### src/rtl/csr_trap_file.sv
// rtl/csr_trap_file.sv - machine-mode CSR file with trap/mret redirect and MMU (satp) controls
// Define CSR_TRAP_COUNTERS_EN to build the mcycle/minstret counters and their high halves.
module csr_trap_file #(
  parameter int          CYCLE_W     = 64,
  parameter logic [31:0] MVENDORID   = 32'h79737978,
  parameter logic [31:0] MARCHID     = 32'h015fdf0c,
  parameter logic [31:0] RESET_MTVEC = 32'h0
) (
  input  logic        clock,
  input  logic        reset,
  input  logic        valid,
  input  logic [11:0] csr_addr,
  input  logic [1:0]  csr_op,
  input  logic [31:0] wdata,
  output logic [31:0] rdata,
  output logic        illegal,
  input  logic        exc_valid,
  input  logic [4:0]  exc_cause,
  input  logic [31:0] exc_pc,
  input  logic [31:0] exc_tval,
  input  logic        inst_mret,
  input  logic        irq_ext,
  input  logic        irq_soft,
  input  logic        irq_timer,
  output logic        trap_en,
  output logic [31:0] trap_pc,
  output logic        mmu_on,
  output logic [19:0] ppn,
  output logic        tlb_flush
);

  localparam logic [11:0] A_SATP      = 12'h180;
  localparam logic [11:0] A_MSTATUS   = 12'h300;
  localparam logic [11:0] A_MIE       = 12'h304;
  localparam logic [11:0] A_MTVEC     = 12'h305;
  localparam logic [11:0] A_MSCRATCH  = 12'h340;
  localparam logic [11:0] A_MEPC      = 12'h341;
  localparam logic [11:0] A_MCAUSE    = 12'h342;
  localparam logic [11:0] A_MTVAL     = 12'h343;
  localparam logic [11:0] A_MIP       = 12'h344;
  localparam logic [11:0] A_MCYCLE    = 12'hB00;
  localparam logic [11:0] A_MINSTRET  = 12'hB02;
  localparam logic [11:0] A_MCYCLEH   = 12'hB80;
  localparam logic [11:0] A_MINSTRETH = 12'hB82;
  localparam logic [11:0] A_MVENDORID = 12'hF11;
  localparam logic [11:0] A_MARCHID   = 12'hF12;

  localparam logic [1:0]  OP_NONE     = 2'b00;
  localparam logic [1:0]  OP_WRITE    = 2'b01;
  localparam logic [1:0]  OP_SET      = 2'b10;
  localparam logic [1:0]  OP_CLEAR    = 2'b11;

  localparam logic [31:0] MIE_MASK    = 32'h0000_0888;
  localparam logic [31:0] MCAUSE_MASK = 32'h8000_001F;

  if (CYCLE_W < 33 || CYCLE_W > 64) begin : g_cycle_w_range
    $error("csr_trap_file: CYCLE_W must be within 33..64");
  end

  logic        mstatus_mie_q, mstatus_mie_d;
  logic        mstatus_mpie_q, mstatus_mpie_d;
  logic [31:0] mie_q, mie_d;
  logic [31:0] mtvec_q, mtvec_d;
  logic [31:0] mepc_q, mepc_d;
  logic [31:0] mcause_q, mcause_d;
  logic [31:0] mtval_q, mtval_d;
  logic [31:0] mscratch_q, mscratch_d;
  logic [31:0] satp_q, satp_d;

  logic [31:0] cnt_cycle_lo, cnt_cycle_hi, cnt_instret_lo, cnt_instret_hi;
  logic [31:0] mip_val, mstatus_val, old_val, new_val, tvec_base, int_active;
  logic        addr_known, addr_ro, write_eff, int_pend, exc_hit;
  logic [4:0]  int_code, exc_code;
  logic        take_int, take_exc, take_mret, take_csr;

  assign mip_val     = {20'h0, irq_ext, 3'b000, irq_timer, 3'b000, irq_soft, 3'b000};
  assign mstatus_val = {19'h0, 2'b11, 3'b000, mstatus_mpie_q, 3'b000, mstatus_mie_q, 3'b000};

  always_comb begin
    old_val    = 32'h0;
    addr_known = 1'b1;
    addr_ro    = 1'b0;
    case (csr_addr)
      A_MSTATUS:   old_val = mstatus_val;
      A_MIE:       old_val = mie_q;
      A_MTVEC:     old_val = mtvec_q;
      A_MEPC:      old_val = mepc_q;
      A_MCAUSE:    old_val = mcause_q;
      A_MTVAL:     old_val = mtval_q;
      A_MSCRATCH:  old_val = mscratch_q;
      A_SATP:      old_val = satp_q;
      A_MCYCLE:    old_val = cnt_cycle_lo;
      A_MCYCLEH:   old_val = cnt_cycle_hi;
      A_MINSTRET:  old_val = cnt_instret_lo;
      A_MINSTRETH: old_val = cnt_instret_hi;
      A_MIP: begin
        old_val = mip_val;
        addr_ro = 1'b1;
      end
      A_MVENDORID: begin
        old_val = MVENDORID;
        addr_ro = 1'b1;
      end
      A_MARCHID: begin
        old_val = MARCHID;
        addr_ro = 1'b1;
      end
      default:     addr_known = 1'b0;
    endcase
  end

  // set/clear with a zero operand is a pure read and must not modify anything
  assign write_eff = (csr_op == OP_WRITE) || (csr_op[1] && (wdata != 32'h0));
  assign illegal   = valid && (csr_op != OP_NONE) && (!addr_known || (addr_ro && write_eff));
  assign rdata     = old_val;

  always_comb begin
    new_val = wdata;
    case (csr_op)
      OP_SET:   new_val = old_val | wdata;
      OP_CLEAR: new_val = old_val & ~wdata;
      default:  new_val = wdata;
    endcase
  end

  assign int_active = mie_q & mip_val;
  assign int_pend   = mstatus_mie_q && (int_active != 32'h0);

  always_comb begin
    int_code = 5'd7;
    if (int_active[11]) int_code = 5'd11;
    else if (int_active[3]) int_code = 5'd3;
  end

  // A pipeline-reported exception outranks the locally detected illegal CSR access
  assign exc_hit   = exc_valid || illegal;
  assign exc_code  = exc_valid ? exc_cause : 5'd2;
  assign take_int  = valid && int_pend;
  assign take_exc  = valid && !int_pend && exc_hit;
  assign take_mret = valid && !int_pend && !exc_hit && inst_mret;
  assign take_csr  = valid && !int_pend && !exc_hit && !inst_mret && write_eff;

  assign tvec_base = {mtvec_q[31:2], 2'b00};
  assign trap_en   = take_int || take_exc || take_mret;
  assign tlb_flush = take_csr && (csr_addr == A_SATP);
  assign mmu_on    = satp_q[31];
  assign ppn       = satp_q[19:0];

  always_comb begin
    trap_pc = tvec_base;
    if (take_mret) trap_pc = mepc_q;
    else if (take_int && (mtvec_q[1:0] == 2'b01)) trap_pc = tvec_base + {25'h0, int_code, 2'b00};
  end

  always_comb begin
    mstatus_mie_d  = mstatus_mie_q;
    mstatus_mpie_d = mstatus_mpie_q;
    mie_d          = mie_q;
    mtvec_d        = mtvec_q;
    mepc_d         = mepc_q;
    mcause_d       = mcause_q;
    mtval_d        = mtval_q;
    mscratch_d     = mscratch_q;
    satp_d         = satp_q;
    if (take_int || take_exc) begin
      mepc_d         = exc_pc & ~32'h3;
      mcause_d       = {take_int, 26'h0, take_int ? int_code : exc_code};
      mtval_d        = take_int ? 32'h0 : exc_tval;
      mstatus_mpie_d = mstatus_mie_q;
      mstatus_mie_d  = 1'b0;
    end else if (take_mret) begin
      mstatus_mie_d  = mstatus_mpie_q;
      mstatus_mpie_d = 1'b1;
    end else if (take_csr) begin
      case (csr_addr)
        A_MSTATUS: begin
          mstatus_mie_d  = new_val[3];
          mstatus_mpie_d = new_val[7];
        end
        A_MIE:      mie_d      = new_val & MIE_MASK;
        A_MTVEC:    mtvec_d    = {new_val[31:2], new_val[1] ? mtvec_q[1:0] : new_val[1:0]};
        A_MEPC:     mepc_d     = new_val & ~32'h3;
        A_MCAUSE:   mcause_d   = new_val & MCAUSE_MASK;
        A_MTVAL:    mtval_d    = new_val;
        A_MSCRATCH: mscratch_d = new_val;
        A_SATP:     satp_d     = new_val;
        default: ;
      endcase
    end
  end

  always_ff @(posedge clock) begin
    if (reset) begin
      mstatus_mie_q  <= 1'b0;
      mstatus_mpie_q <= 1'b0;
      mie_q          <= 32'h0;
      mtvec_q        <= RESET_MTVEC;
      mepc_q         <= 32'h0;
      mcause_q       <= 32'h0;
      mtval_q        <= 32'h0;
      mscratch_q     <= 32'h0;
      satp_q         <= 32'h0;
    end else begin
      mstatus_mie_q  <= mstatus_mie_d;
      mstatus_mpie_q <= mstatus_mpie_d;
      mie_q          <= mie_d;
      mtvec_q        <= mtvec_d;
      mepc_q         <= mepc_d;
      mcause_q       <= mcause_d;
      mtval_q        <= mtval_d;
      mscratch_q     <= mscratch_d;
      satp_q         <= satp_d;
    end
  end

`ifdef CSR_TRAP_COUNTERS_EN
  logic [CYCLE_W-1:0] mcycle_q, mcycle_d, minstret_q, minstret_d;
  logic [63:0]        mcycle_x, minstret_x;

  assign mcycle_x       = 64'(mcycle_q);
  assign minstret_x     = 64'(minstret_q);
  assign cnt_cycle_lo   = mcycle_x[31:0];
  assign cnt_cycle_hi   = mcycle_x[63:32];
  assign cnt_instret_lo = minstret_x[31:0];
  assign cnt_instret_hi = minstret_x[63:32];

  // A software write to either half replaces that half and wins over the increment
  always_comb begin
    mcycle_d   = mcycle_q + CYCLE_W'(1);
    minstret_d = minstret_q;
    if (valid && !take_int && !take_exc) minstret_d = minstret_q + CYCLE_W'(1);
    if (take_csr) begin
      case (csr_addr)
        A_MCYCLE:    mcycle_d   = CYCLE_W'({mcycle_x[63:32], new_val});
        A_MCYCLEH:   mcycle_d   = CYCLE_W'({new_val, mcycle_x[31:0]});
        A_MINSTRET:  minstret_d = CYCLE_W'({minstret_x[63:32], new_val});
        A_MINSTRETH: minstret_d = CYCLE_W'({new_val, minstret_x[31:0]});
        default: ;
      endcase
    end
  end

  always_ff @(posedge clock) begin
    if (reset) begin
      mcycle_q   <= '0;
      minstret_q <= '0;
    end else begin
      mcycle_q   <= mcycle_d;
      minstret_q <= minstret_d;
    end
  end
`else
  assign cnt_cycle_lo   = 32'h0;
  assign cnt_cycle_hi   = 32'h0;
  assign cnt_instret_lo = 32'h0;
  assign cnt_instret_hi = 32'h0;
`endif

endmodule

### config.mk
export PLATFORM = ihp-sg13g2
export DESIGN_NAME = csr_trap_file
export DESIGN_NICKNAME = d
export VERILOG_FILES = /design/src/rtl/csr_trap_file.sv
export SDC_FILE = /design/constraint.sdc
export NUM_CORES = 1
export LEC_CHECK = 0
export BUFFER_PORTS_ARGS = -buffer_cell sg13g2_buf_2
export CAP_MARGIN = 25
export CORE_MARGIN = 20
export CORE_UTILIZATION = 30
export CTS_BUF_LIST = sg13g2_buf_8
export CTS_CLUSTER_SIZE = 7
export DETAILED_ROUTE_END_ITERATION = 8
export GPL_TIMING_DRIVEN = 0
export PLACE_DENSITY_LB_ADDON = 0.05
export SYNTH_ARGS = -nofsm -noshare
export SYNTH_HDL_FRONTEND = slang
export SYNTH_SLANG_ARGS = --single-unit
### constraint.sdc
create_clock -name clock -period 3 [get_ports clock]
set_input_delay 0.3 -clock clock [delete_from_list [all_inputs] [get_ports clock]]
set_output_delay 0.3 -clock clock [all_outputs]
set_load 0.02 [all_outputs]
* Word level (Yosys, flattened, before mapping)
Index checks and enable logic that the tools add are counted.
Cells by class: add/sub/neg operators 1, eq/ne operators 19, mux-type cells 30, bitwise logic cells 7, reductions and logical operators 47
Operators by type and width (number):
- $mux 32 | 15
- $pmux 32 s11 | 1
- $eq 12x10->1 const B | 8
- $eq 12x12->1 const B | 6
- $pmux 32 s2 | 1
- $reduce_bool 32->1 | 2
- $add 32x7->32 | 1
- $and 32x32->32 | 1
- $not 32->32 | 1
- $or 32x32->32 | 1
- $reduce_and 4->1 | 4
- $reduce_or 15->1 | 1
- $logic_and 1x1->1 | 14
- $reduce_bool 2->1 | 7
- $and 12x12->12 | 1
- $eq 12x9->1 const B | 1
- $mux 5 | 2
- $mux 1 | 9
- $reduce_and 3->1 | 3
- $reduce_bool 3->1 | 2
- $logic_or 1x1->1 | 5
- $reduce_and 5->1 | 1
- $eq 2x2->1 const B | 2
- $logic_not 1->1 | 4
- other kinds (8) | 11
Storage, ports and cells: bits in registers 168, input bits 123, logic and storage cells 114

* Longest topological paths before layout
Gate-level depths: netlist of run 1.
depth in word-level cells 14, depth in mapped cells 17, gate-level depth less buffers 8

* Worst setup path after synthesis of run 1
Ideal clock, no wire load.
path kind input -> output, start input irq_ext, end output trap_pc[31], arrival time 1731 ps, data required time 2700 ps, path slack 969 ps, stages on the path 13, buffers on the path 5, cells stage by stage buf_4 > a22oi_1 > buf_2 > a21oi_2 > buf_4 > and4_1 > buf_2 > nand4_1 > buf_2 > nor3_2 > nand4_1 > xor2_1 > o21ai_1
Between the ends: longest elaborated chain between the ends 8, elaborated cells between the ends (all ways) 13, those cells by class add/sub: 1; mux: 3; bitwise: 1; reduce/logical: 8
RTL lines:
- from (decl) | line 22 | input logic irq_ext,
- $and 12x12->12 * | line 126 | assign int_active = mie_q & mip_val;
- parallel branches: the longest is 6 deep, another holds $add 32x7->32
- $mux 32 * | line 151 | if (take_mret) trap_pc = mepc_q;
- to (decl) | line 26 | output logic [31:0] trap_pc,
Mark *: on every way between the ends.

* Worst setup path in the final report of run 1
start register mtvec_q[8], end output trap_pc[31]
Between the ends: longest elaborated chain between the ends 3
RTL lines:
- from (decl) | line 63 | logic [31:0] mtvec_q, mtvec_d;
- from (signal assigned) | line 207 | mtvec_q <= mtvec_d;
- $add 32x7->32 | line 152 | else if (take_int && (mtvec_q[1:0] == 2'b01)) trap_pc = tvec_base + {25'h0, int_code, 2'b00};
- $mux 32 | line 152
- $mux 32 | line 151
Every way passes these cells.

==> results of run 1 <==
-- power breakdown --
part	total, mW	internal, mW	switching, mW
clock	1.99	1.21	0.783
sequential	3.14	3.11	0.0341
combinational	0.557	0.185	0.372
-- cell families after synthesis --
logic type	Yosys count
and+or+nand+nor	616
AOI/OAI and AO/OA	406
buffers and inverters	275
DFF	168
muxes	34
xor gates and xnor gates	29
other	2
-- worst min path at each step --
stage                   to  slack (ns)
6_report        mepc_q[10]        0.16
3_5_place_dp    satp_q[24]        0.29
5_1_grt        mtval_q[18]        0.11
2_1_floorplan  mcause_q[3]        0.27
4_1_cts        mtval_q[20]        0.12
3_3_place_gp    satp_q[24]        0.28
-- sequential cells by signal (all words and copies together) (netlist names) --
signal,count
satp_q,32
mtvec_q,31
mstatus_mie_q,1
mie_q,3
mcause_q,6
mtval_q,32
mstatus_mpie_q,1
mscratch_q,32
mepc_q,30
-- worst reg2reg max path, stage by stage (launching register included) --
cell and delay, ns:
sg13g2_dfrbpq_1 0.17, sg13g2_buf_4 0.09, sg13g2_a22oi_1 0.07, sg13g2_buf_2 0.13, sg13g2_a21oi_2 0.07, sg13g2_buf_4 0.09, sg13g2_buf_2 0.14, sg13g2_or2_1 0.12
sg13g2_buf_2 0.09, sg13g2_nor4_2 0.22, sg13g2_and2_1 0.17, sg13g2_buf_8 0.09, sg13g2_buf_8 0.07, sg13g2_buf_1 0.22, sg13g2_a21oi_2 0.31, sg13g2_buf_8 0.16
sg13g2_buf_1 0.21, sg13g2_a221oi_1 0.20
-- cells in the mapped netlist, types with 9 or more instances --
cell type        number  area share (%)
sg13g2_and3_1        11            0.65
sg13g2_mux2_1        32             2.7
sg13g2_a221oi_1      77             5.2
sg13g2_nand4_1       41             2.1
sg13g2_o21ai_1      104             4.4
sg13g2_a22oi_1       34             1.7
sg13g2_xor2_1        20             1.4
sg13g2_a21oi_1      181             7.7
sg13g2_and2_1        33             1.4
sg13g2_inv_1         85             2.2
sg13g2_buf_8         25             2.8
sg13g2_nand3b_1      13            0.77
sg13g2_dfrbpq_1     168              39
sg13g2_buf_4         18             1.2
sg13g2_nor2b_1       24             1.0
sg13g2_buf_1        101             3.4
sg13g2_nor2_1        41             1.4
sg13g2_xnor2_1        9            0.61
sg13g2_buf_2         44             1.9
sg13g2_nand3_1       51             2.2
sg13g2_nand2b_1      11            0.47
sg13g2_and4_1        16             1.1
sg13g2_nand2_1      336              11
-- metrics by stage --
step                      hold slack, ns  TNS, ns
final                              0.157        0
after floorplan                    0.266        0
after detailed placement           0.288   -53.90
after CTS                          0.119        0
after global placement             0.283        0
after global routing               0.111  -0.0592
-- area by class of cell --
cell class                      instances  share of cell area, %
Multi-Input combinational cell       1085                   39.9
Sequential cell                       168                   31.0
Timing Repair Buffer                  315                   10.3
Buffer                                190                   7.85
Tie cell                              170                   4.65
Clock buffer                           49                   4.35
Inverter                               85                   1.74
Clock inverter                          8                  0.164
-- repair_timing --
item | 4_1_cts | 5_1_grt
endpoints found under the setup margin | 78 | 12
resized for setup | 18 | 11
setup buffers | 5 | 1
pin swaps | 3 | 3
-- metal layers --
layer | track usage (%) | part of all wire (%) | vias up
Metal1 | - | - | 6303
Metal2 | 29.8 | 47 | 6510
Metal3 | 21.7 | 47 | 591
Metal4 | 0.318 | 5.7 | 12
Metal5 | 0 | 0.13 | -
-- cell usage in the layout (no fill, tap or decap) --
cell type        count
sg13g2_nand3b_1     13
sg13g2_xnor2_1       9
sg13g2_buf_2       251
sg13g2_buf_16        2
sg13g2_inv_1        93
sg13g2_mux4_1        2
sg13g2_nor2_1       41
sg13g2_or4_1         3
sg13g2_nand4_1      41
sg13g2_xor2_1       20
sg13g2_mux2_1       32
sg13g2_a21o_1        7
sg13g2_nor2b_1      24
sg13g2_a22oi_1      34
sg13g2_a21oi_2       3
sg13g2_nor2b_2       1
sg13g2_and4_1       16
sg13g2_nand2b_2      1
sg13g2_a221oi_1     77
sg13g2_a21oi_1     181
sg13g2_nand2_1     335
sg13g2_buf_8        77
sg13g2_or3_1         3
sg13g2_nor3_1        8
sg13g2_dfrbpq_1    168
sg13g2_and3_1       11
sg13g2_tielo         2
sg13g2_o21ai_1     104
sg13g2_buf_1       200
sg13g2_nor4_2        6
sg13g2_and2_1       33
sg13g2_nor4_1        5
sg13g2_nand3_1      51
sg13g2_nand2_2       5
sg13g2_or2_1         2
sg13g2_nor2_2        2
sg13g2_nor3_2        4
sg13g2_tiehi       168
sg13g2_buf_4        24
sg13g2_nand2b_1     11
==> Implementation_results.wiki, run 1 <==
{| class="wikitable"
! Metric !! Value
|-
| Run status || finished with violations
|-
| Violated checks || fanout limit
|-
| Critical path depth || 12
|-
| CP startpoint || mtvec_q[8]
|-
| Max-slew violation count || 0
|-
| Detailed-route vias per instance || roughly 6.5
|-
| Area Overhead vs Synth || 24.3%
|-
| Cell area after synthesis || 21400 sq um
|-
| Largest fanout of any net on the critical path || 5
|-
| Number of fill cells in the layout || between 4000 and 5000
|-
| Power Density || 214 nW/um^2
|-
| Worst-case reg-to-reg path depth || 17
|-
| DP HPWL || 77200 microns
|-
| Max-fanout violation count || 1
|-
| End point of the critical path || trap_pc[31]
|-
| Weighted congestion at the end of routability-driven global placement || about 0.52
|-
| Number of instances in the synthesized netlist || 1530
|-
| Skew-Pair Late Insertion Delay || between 0.3 and 0.4 ns
|-
| Final core utilization || a little under two fifths
|-
| Die extent in x || between 300 and 400 microns
|-
| I/O pin total || between 200 and 250
|-
| Kind of capture point of the worst setup path || output pin
|-
| XOR/XNOR Fraction of Synth Area || 1.97%
|-
| Metal2 wire length || 44100 microns
|-
| Largest delay contributor family on the critical path || simple AND/OR/NAND/NOR gates
|-
| Largest family of logic cells by synthesized area || simple AND/OR/NAND/NOR gates
|-
| Via count || 13416
|-
| Multiplexer share of the synthesized area || 3.08%
|-
| Worst r2r dst || mtval_q[30]
|-
| Worst slew margin relative to its limit || approximately four fifths
|-
| Delay of the slowest cell on the worst path || about 0.26 ns
|-
| Worst Hold Class || input port to flop
|-
| Sequential share of the synthesized area || 38.5%
|-
| Unrepaired setup endpoints after global routing || true
|-
| Pin count of the biggest net entering global routing || 17
|-
| Number of nets with antenna violations after routing || 0
|-
| Overall Global Routing Usage || 12.8%
|-
| Core area || ~69000 sq um
|-
| Critical path data required time || 2.70 ns
|-
| Seq cells post-synth || between 150 and 200
|-
| Max-cap violations || 0
|-
| Number of clock sinks seen by CTS || 168
|-
| Combined buffer and inverter count along the critical path || 4
|-
| Average routed wire per standard cell || 45.2 microns
|-
| Clock period minus final worst setup slack || 2.84 ns
|-
| Grt total ovfl || 0
|-
| PortBufs || just under 200
|-
| Overall power consumption || approximately 5.7 mW
|-
| TritonCTS clock tree || done
|-
| Startpoint of the most critical hold path || exc_pc[10]
|-
| Number of antenna violations at the first check in global routing || 0
|-
| Metal4 Wirelength || around 5300 microns
|-
| Top achievable clock speed || 0.352 GHz
|-
| Cells after DPL || about 2000
|-
| Wirelength, routed || 93500 microns
|-
| Element type at the critical path start || flop
|-
| CP most frequent cell || sg13g2_buf_2
|-
| CTS buffer count || 49
|-
| Worst setup margin || 0.158 ns
|-
| Die outline height || just over 300 microns
|-
| Final hold violation count || 0
|-
| Area taken by flip-flops and latches || around 8200 sq um
|-
| Count of cells along the worst hold path || 3
|-
| Clk pin slew, worst setup/hold paths || roughly 0.030 ns
|-
| Area of the die || 94100 sq um
|-
| Cells along the critical path || and4_1 -> buf_2 -> and4_1 -> and4_1 -> buf_2 -> nand4_1 -> buf_2 -> nor3_2 -> nand4_1 -> xor2_1 -> o21ai_1 -> buf_2
|-
| CTS hold repair buffers || 0
|-
| Slew at the pin with the worst max-slew slack || 0.482 ns
|-
| Ys flop type || sg13g2_dfrbpq_1
|-
| Library cells used by synthesis || 40
|-
| Origin of the critical flop-to-flop path || mie_q[11]
|-
| Number of placement rows || 69
|-
| Global-route wire length before repair || 125000 microns
|-
| Starting Density || 30.7%
|-
| Count of inserted tapcells || 0
|-
| # diodes || 0
|-
| Critical-path cell with the highest stage delay || sg13g2_dfrbpq_1
|-
| Worst setup path category || flop to output pin
|-
| Compound-cell area share of the yosys netlist || 19.7%
|-
| Worst R2R Setup Slack || 0.22 ns
|-
| Number of optimization iterations in the first detailed-route pass || 5
|-
| Clock skew || 0.00879 ns
|-
| Fraction of final layout cells sized beyond drive strength 1 || between 10% and 20%
|-
| Nets || between 2000 and 2500
|-
| H-tree levels || 5
|-
| Worst setup timing slack at the placement stage || -0.954 ns
|-
| Arrival time at the worst endpoint || 2.54 ns
|-
| Leakage power || roughly 2800 nW
|-
| Simple-gate area share of the yosys netlist || 24.8%
|-
| Maximum clock insertion buffer count || 3
|-
| CTS root buffer || sg13g2_buf_8
|-
| Non-Filler Cell Area, Final || 26600 sq um
|-
| Violation count after the first detailed-routing iteration || ~1000
|-
| Final standard cell count with taps included and fillers excluded || just over 2000
|-
| Area of combinational cells with multiple inputs || 10600 sq um
|-
| Worst IR Drop VDD || 8.69 mV
|-
| Ratio of final minimum period to clock period || 94.7%
|-
| Post-DP Area || 25200 sq um
|-
| Post-Syn Area per Cell || 14.0 sq um
|-
| Number of global-route vias before repair || 13060
|-
| Routed length on Metal3 || 43900 microns
|-
| Remaining design rule violation count || 0
|-
| Number of setup violations in the final report || 0
|-
| Number of warnings reported in the yosys synthesis log || 1
|}
No activity file was read; power rests on OpenSTA's default activity.
==> run 2: changes to the inputs <==
- CORE_UTILIZATION: 30 -> 35
- REMOVE_ABC_BUFFERS: unset -> 1
==> Implementation_results.wiki, run 2 (synthesis gave the netlist of run 1 again) <==
{| class="wikitable"
! Metric !! Value
|-
| Grt total ovfl || 0 (unchanged)
|-
| H-tree levels || 5 (unchanged)
|-
| CTS buffer count || 49 (unchanged)
|-
| TritonCTS clock tree || done
|-
| Number of global-route vias before repair || 12658 (-3.1%)
|-
| Critical path data required time || 2.70 ns (about the same)
|-
| CTS root buffer || sg13g2_buf_8
|-
| Number of antenna violations at the first check in global routing || 1 (+1)
|-
| CTS hold repair buffers || 0 (unchanged)
|-
| Fraction of final layout cells sized beyond drive strength 1 || 16.3% (-1.8 points)
|-
| Worst setup timing slack at the placement stage || -1.56 ns (-0.603 ns)
|-
| Worst IR Drop VDD || 3.20 mV (-63%)
|-
| Pint || 4.47 mW (-0.63%)
|-
| Top achievable clock speed || 0.344 GHz (-2.3%)
|-
| Worst Hold Class || input port to flop
|-
| Setup tns final || 0 ns (unchanged)
|-
| Nets || 2082 (-4.8%)
|-
| Worst slew margin relative to its limit || 70.3% (-11 points)
|-
| Largest fanout of any net on the critical path || 8 (+3)
|-
| Metal2 wire length || 36600 microns (-17%)
|-
| Metal4 Wirelength || 5430 microns (+2.3%)
|-
| Net Sw Power || 1.10 mW (-7.3%)
|-
| Final core utilization || 42.2% (+4.0 points)
|-
| Average routed wire per standard cell || 41.7 microns (-7.8%)
|-
| Slew at the pin with the worst max-slew slack || 0.746 ns (+0.264 ns)
|-
| Clock network fraction of design power || 35.2% (+0.2 points)
|-
| Worst setup margin || 0.0921 ns (-0.0662 ns)
|-
| Number of optimization iterations in the first detailed-route pass || 5 (unchanged)
|-
| Commonest non-fill, non-tap cells in the layout || 336 x sg13g2_nand2_1, 232 x sg13g2_buf_2, 181 x sg13g2_a21oi_1
|-
| Violated checks || fanout limit
|-
| Max-cap violations || 0 (unchanged)
|-
| Remaining design rule violation count || 0 (unchanged)
|-
| Number of placement rows || 64 (-7.2%)
|-
| Area Overhead vs Synth || 17.9%
|-
| Run status || finished with violations
|-
| Number of nets with antenna violations after routing || 0 (unchanged)
|-
| Wirelength, routed || 81900 microns (-12%)
|-
| Starting Density || 35.8% (+5.0 points)
|-
| Clock skew || 0.00810 ns (-0.000699 ns)
|-
| Core area || 59700 sq um (-14%)
|-
| Most common cell after layout, fill and taps aside || sg13g2_nand2_1
|-
| Count of inserted tapcells || 0 (unchanged)
|-
| Metal3 demand-to-capacity share in global routing || 22.3% (+0.64 points)
|-
| PortBufs || 206 (+3.5%)
|-
| Weighted congestion at the end of routability-driven global placement || 0.526 (+0.50%)
|-
| Global-route wire length before repair || 112000 microns (-10%)
|-
| Die outline height || 287 microns (-6.5%)
|-
| Min Hold Slack || 0.162 ns (+0.00524 ns)
|-
| Number of clock sinks seen by CTS || 168 (unchanged)
|-
| Metal4 GRT Util || 0.210% (-0.11 points)
|-
| Power Density || 221 nW/um^2 (+3.3%)
|-
| Detailed-route vias per instance || 6.52 (+0.56%)
|-
| Power share of the combinational group || 8.5% (-1.3 points)
|-
| Sequential fraction of design power || 56.3% (+1.1 points)
|-
| Violation count after the first detailed-routing iteration || 1116 (+8.0%)
|-
| Ratio of final minimum period to clock period || 96.9% (+2.2 points)
|-
| Via count || 12807 (-4.5%)
|-
| Overall Global Routing Usage || 12.8% (+0.082 points)
|-
| Routed length on Metal3 || 39200 microns (-11%)
|-
| GRT Metal2 Usage || 29.2% (-0.58 points)
|-
| Maximum clock insertion buffer count || 3 (unchanged)
|-
| Worst setup path category || input port to output pin
|-
| Max-slew violation count || 0 (unchanged)
|-
| # diodes || 0 (unchanged)
|-
| Final hold violation count || 0 (unchanged)
|-
| Area of the die || 82400 sq um (-12%)
|-
| Leakage power || 2230 nW (-20%)
|-
| Kind of capture point of the worst setup path || output pin
|-
| Number of setup violations in the final report || 0 (unchanged)
|-
| Skew-Pair Late Insertion Delay || 0.31 ns (about the same)
|-
| Overall power consumption || 5.58 mW (-2.0%)
|-
| Pin count of the biggest net entering global routing || 17 (unchanged)
|-
| Biggest regs || mscratch_q x32, mtval_q x32, satp_q x32
|-
| Element type at the critical path start || input port
|-
| Max-fanout violation count || 1 (unchanged)
|-
| Proportion of total power due to net switching || 19.8% (-1.1 points)
|-
| Layer with the highest usage after global routing || Metal2
|-
| I/O pin total || 211 (unchanged)
|-
| DP HPWL || 65200 microns (-16%)
|-
| Clock period minus final worst setup slack || 2.91 ns (+0.0662 ns)
|-
| Die extent in x || 287 microns (-6.5%)
|-
| Arrival time at the worst endpoint || 2.61 ns (+0.07 ns)
|-
| Clk pin slew, worst setup/hold paths || 0.03 ns (about the same)
|}
run 2: path summary, 6_finish.rpt:
| path | startpoint | endpoint | slack (ns) | cells after the start |
|---|---|---|---|---|
| setup / recovery | csr_addr[0] | trap_pc[3] | 0.09 | 18 |
| hold / removal | exc_pc[16] | mepc_q[16] | 0.16 | 3 |
| setup reg to reg | mie_q[11] | mtval_q[17] | 0.35 | 13 |
| hold reg to reg | mscratch_q[15] | mscratch_q[15] | 0.29 | 2 |
run 2: power by group through the flow:
stage	sequential (mW)	combinational (mW)	clock, mW
finish	3.14	0.476	1.96
floorplan	3.15	0.210	0
global route	3.14	0.519	2.06
global placement	3.17	0.448	0
detailed placement	3.17	0.459	0
CTS	3.14	0.467	1.96
run 2: per-stage QoR:
| stage | std cells | area [sq um] |
|---|---|---|
| 5_1_grt | 1965 | 25200 |
| 4_1_cts | 1957 | 25100 |
| 6_report | 1965 | 25200 |
| 2_1_floorplan | 1508 | 20500 |
| 3_5_place_dp | 1892 | 23700 |
| 3_3_place_gp | 1714 | 22400 |
run 2: metal layers:
metal	part of all wire, %	vias to the layer above
Metal5	0.80	-
Metal4	6.6	42
Metal3	48	594
Metal2	45	6093
Metal1	-	6078
run 2: what timing repair did:
| action | in CTS | in global routing |
|---|---|---|
| pin swaps | 4 | 4 |
| resized for setup | 37 | 15 |
| setup buffers | 11 | 10 |
| endpoints found under the setup margin | 222 | 64 |
run 2: area by class of cell:
cell class | instances | area (sq um)
Fill cell | 3935 | 34500
Multi-Input combinational cell | 1085 | 10600
Sequential cell | 168 | 8230
Timing Repair Buffer | 400 | 3470
Tie cell | 170 | 1230
Clock buffer | 49 | 1160
Inverter | 85 | 463
Clock inverter | 8 | 43.5
run 2: worst max-delay path: stages:
cell and delay (ns):
sg13g2_buf_2 0.12, sg13g2_buf_8 0.12, sg13g2_buf_4 0.12, sg13g2_nor2_2 0.12
sg13g2_buf_4 0.16, sg13g2_buf_2 0.15, sg13g2_and2_2 0.14, sg13g2_and3_1 0.16
sg13g2_buf_4 0.15, sg13g2_nor4_2 0.07, sg13g2_a21oi_1 0.10, sg13g2_buf_4 0.16
sg13g2_buf_4 0.17, sg13g2_buf_4 0.16, sg13g2_buf_4 0.14, sg13g2_nand2_1 0.06
sg13g2_o21ai_1 0.06, sg13g2_buf_2 0.13
==> run 3: changes to the inputs <==
- CORE_UTILIZATION: 35 -> 64
- RECOVER_POWER: unset -> 100
==> Implementation_results.wiki, run 3 (synthesis gave the netlist of run 1 again) <==
{| class="wikitable"
! Metric !! Value
|-
| Max-fanout violation count || 1 (unchanged)
|-
| Worst Hold Class || input port to flop
|-
| TritonCTS clock tree || done
|-
| Number of clock sinks seen by CTS || 168 (unchanged)
|-
| I/O pin total || 211 (unchanged)
|-
| Critical path data required time || 2.70 ns (about the same)
|-
| Overall Global Routing Usage || 18.1% (+5.3 points)
|-
| Worst R2R Setup Slack || 0.25 ns (-0.10 ns)
|-
| Number of fill cells in the layout || 1573 (-60%)
|-
| Worst setup path category || input port to output pin
|-
| Area of combinational cells with multiple inputs || 10600 sq um (-0.22%)
|-
| Slew at the pin with the worst max-slew slack || 0.531 ns (-0.215 ns)
|-
| Grt total ovfl || 0 (unchanged)
|-
| Pin count of the biggest net entering global routing || 17 (unchanged)
|-
| Via count || 13371 (+4.4%)
|-
| Clk pin slew, worst setup/hold paths || 0.03 ns (about the same)
|-
| Area Overhead vs Synth || 16.0%
|-
| CTS hold repair buffers || 0 (unchanged)
|-
| Detailed-route vias per instance || 6.85 (+5.2%)
|-
| Leakage power || 587 nW (-74%)
|-
| Violation count after the first detailed-routing iteration || 1276 (+14%)
|-
| CTS root buffer || sg13g2_buf_8
|-
| Die extent in x || 223 microns (-22%)
|-
| Area taken by flip-flops and latches || 8230 sq um (about the same)
|-
| Global-route wire length before repair || 98700 microns (-12%)
|-
| Biggest regs || mscratch_q x32, mtval_q x32, satp_q x32
|-
| Delay of the slowest cell on the worst path || 0.48 ns (+0.31 ns)
|-
| Max-slew violation count || 0 (unchanged)
|-
| Skew-Pair Late Insertion Delay || 0.31 ns (about the same)
|-
| Ratio of final minimum period to clock period || 98.8% (+1.9 points)
|-
| CTS buffer count || 49 (unchanged)
|-
| Startpoint of the most critical hold path || exc_pc[2]
|-
| Origin of the critical flop-to-flop path || mie_q[11]
|-
| Worst IR Drop VDD || 6.02 mV (+88%)
|-
| Area of the die || 49600 sq um (-40%)
|-
| Number of placement rows || 47 (-27%)
|-
| Element type at the critical path start || input port
|-
| Commonest non-fill, non-tap cells in the layout || 339 x sg13g2_nand2_1, 234 x sg13g2_buf_1, 181 x sg13g2_a21oi_1
|-
| Die outline height || 223 microns (-22%)
|-
| Worst r2r dst || mtvec_q[0]
|-
| Clock period minus final worst setup slack || 2.96 ns (+0.0565 ns)
|-
| Capture endpoint of the worst hold path || mepc_q[2]
|-
| Unrepaired setup endpoints after global routing || false
|-
| Count of cells along the worst hold path || 3 (unchanged)
|-
| Kind of capture point of the worst setup path || output pin
|-
| PortBufs || 206 (unchanged)
|-
| Run status || finished with violations
|-
| Number of setup violations in the final report || 0 (unchanged)
|-
| Clock skew || 0.00908 ns (+0.000981 ns)
|-
| Arrival time at the worst endpoint || 2.66 ns (+0.05 ns)
|-
| Average routed wire per standard cell || 35.4 microns (-15%)
|-
| Combined buffer and inverter count along the critical path || 4 (-7)
|-
| Violated checks || fanout limit
|-
| Largest delay contributor family on the critical path || simple AND/OR/NAND/NOR gates
|-
| Number of global-route vias before repair || 12673 (+0.12%)
|-
| Number of optimization iterations in the first detailed-route pass || 5 (unchanged)
|-
| # diodes || 0 (unchanged)
|-
| Cells along the critical path || buf_2 -> nor2b_2 -> and4_1 -> buf_2 -> buf_1 -> and3_1 -> o21ai_1 -> a21oi_2 -> nand3_1 -> o21ai_1 -> a21oi_1 -> buf_2
|-
| Maximum clock insertion buffer count || 3 (unchanged)
|-
| Largest fanout of any net on the critical path || 8 (unchanged)
|-
| Max-cap violations || 0 (unchanged)
|-
| DP HPWL || 54000 microns (-17%)
|-
| Final hold violation count || 0 (unchanged)
|-
| Critical-path cell with the highest stage delay || sg13g2_nand3_1
|-
| Fraction of final layout cells sized beyond drive strength 1 || 11.1% (-5.2 points)
|-
| Count of inserted tapcells || 0 (unchanged)
|-
| CP most frequent cell || sg13g2_buf_2
|-
| Worst slew margin relative to its limit || 78.8% (+8.6 points)
|-
| Setup tns final || 0 ns (unchanged)
|-
| Core area || 32400 sq um (-46%)
|-
| Worst-case reg-to-reg path depth || 13 (unchanged)
|-
| Wirelength, routed || 69000 microns (-16%)
|-
| Number of nets with antenna violations after routing || 0 (unchanged)
|-
| H-tree levels || 5 (unchanged)
|-
| Most common cell after layout, fill and taps aside || sg13g2_nand2_1
|-
| Overall power consumption || 5.52 mW (-1.1%)
|-
| Remaining design rule violation count || 0 (unchanged)
|-
| Nets || 2068 (-0.67%)
|-
| Starting Density || 65.9% (+30 points)
|-
| Power Density || 223 nW/um^2 (+0.54%)
|-
| Weighted congestion at the end of routability-driven global placement || 0.545 (+3.6%)
|-
| Top achievable clock speed || 0.337 GHz (-1.9%)
|-
| Number of antenna violations at the first check in global routing || 0 (-1)
|}
[run 3: cell type report]
class | instances | share of cell area [%]
multi-input cells | 1085 | 42.6
repair buffers | 386 | 12.5
clock inverters | 8 | 0.176
tie cells | 170 | 4.98
flip-flops and latches | 168 | 33.2
inverters | 85 | 1.87
clock buffers | 49 | 4.66
[run 3: how the worst max path moves through the flow]
stage,from,endpoint,slack [ns],cells past startpoint
floorplan,csr_addr[9],mtval_q[0],-0.91,7
finish,csr_addr[9],trap_pc[22],0.04,12
detailed placement,csr_addr[1],trap_pc[10],-0.90,18
CTS,csr_addr[0],trap_pc[10],0.005,17
global placement,csr_addr[0],mtval_q[7],-4.42,8
global route,csr_addr[9],trap_pc[22],0.002,12
[run 3: repair_timing]
item                                    CTS  global route
resized for setup                        12            10
endpoints found under the setup margin  136            48
setup buffers                             3             1
pin swaps                                 2             2
[run 3: power breakdown]
part | internal, mW | total, mW | switching [mW]
registers | 3.11 | 3.14 | 0.0298
clock network | 1.20 | 1.93 | 0.722
logic | 0.150 | 0.451 | 0.301
total | 4.46 | 5.52 | 1.05
[run 3: per-layer routing]
layer	track usage [%]	share of wire, %	routed length [microns]
Metal2	41.9	41	28100
Metal3	28.4	43	30000
Metal4	3.76	15	10100
Metal5	0.327	1.3	880
[run 3: tightest hold or removal path: stages]
cell            delay (ns)
sg13g2_buf_2          0.06
sg13g2_nand2_1        0.03
sg13g2_a21oi_1        0.05
[run 3: through the flow]
stage               instances  hold slack, ns  area [sq um]  utilization (%)  setup WS, ns
global placement         1714           0.280         22400             69.0         -4.42
floorplan                1508           0.266         20500                -        -0.905
finish                   1951           0.169         24800             76.5        0.0356
CTS                      1950           0.151         24900             76.8       0.00501
detailed placement       1892           0.289         23700             73.0        -0.903
global route             1951           0.144         24800             76.5       0.00194
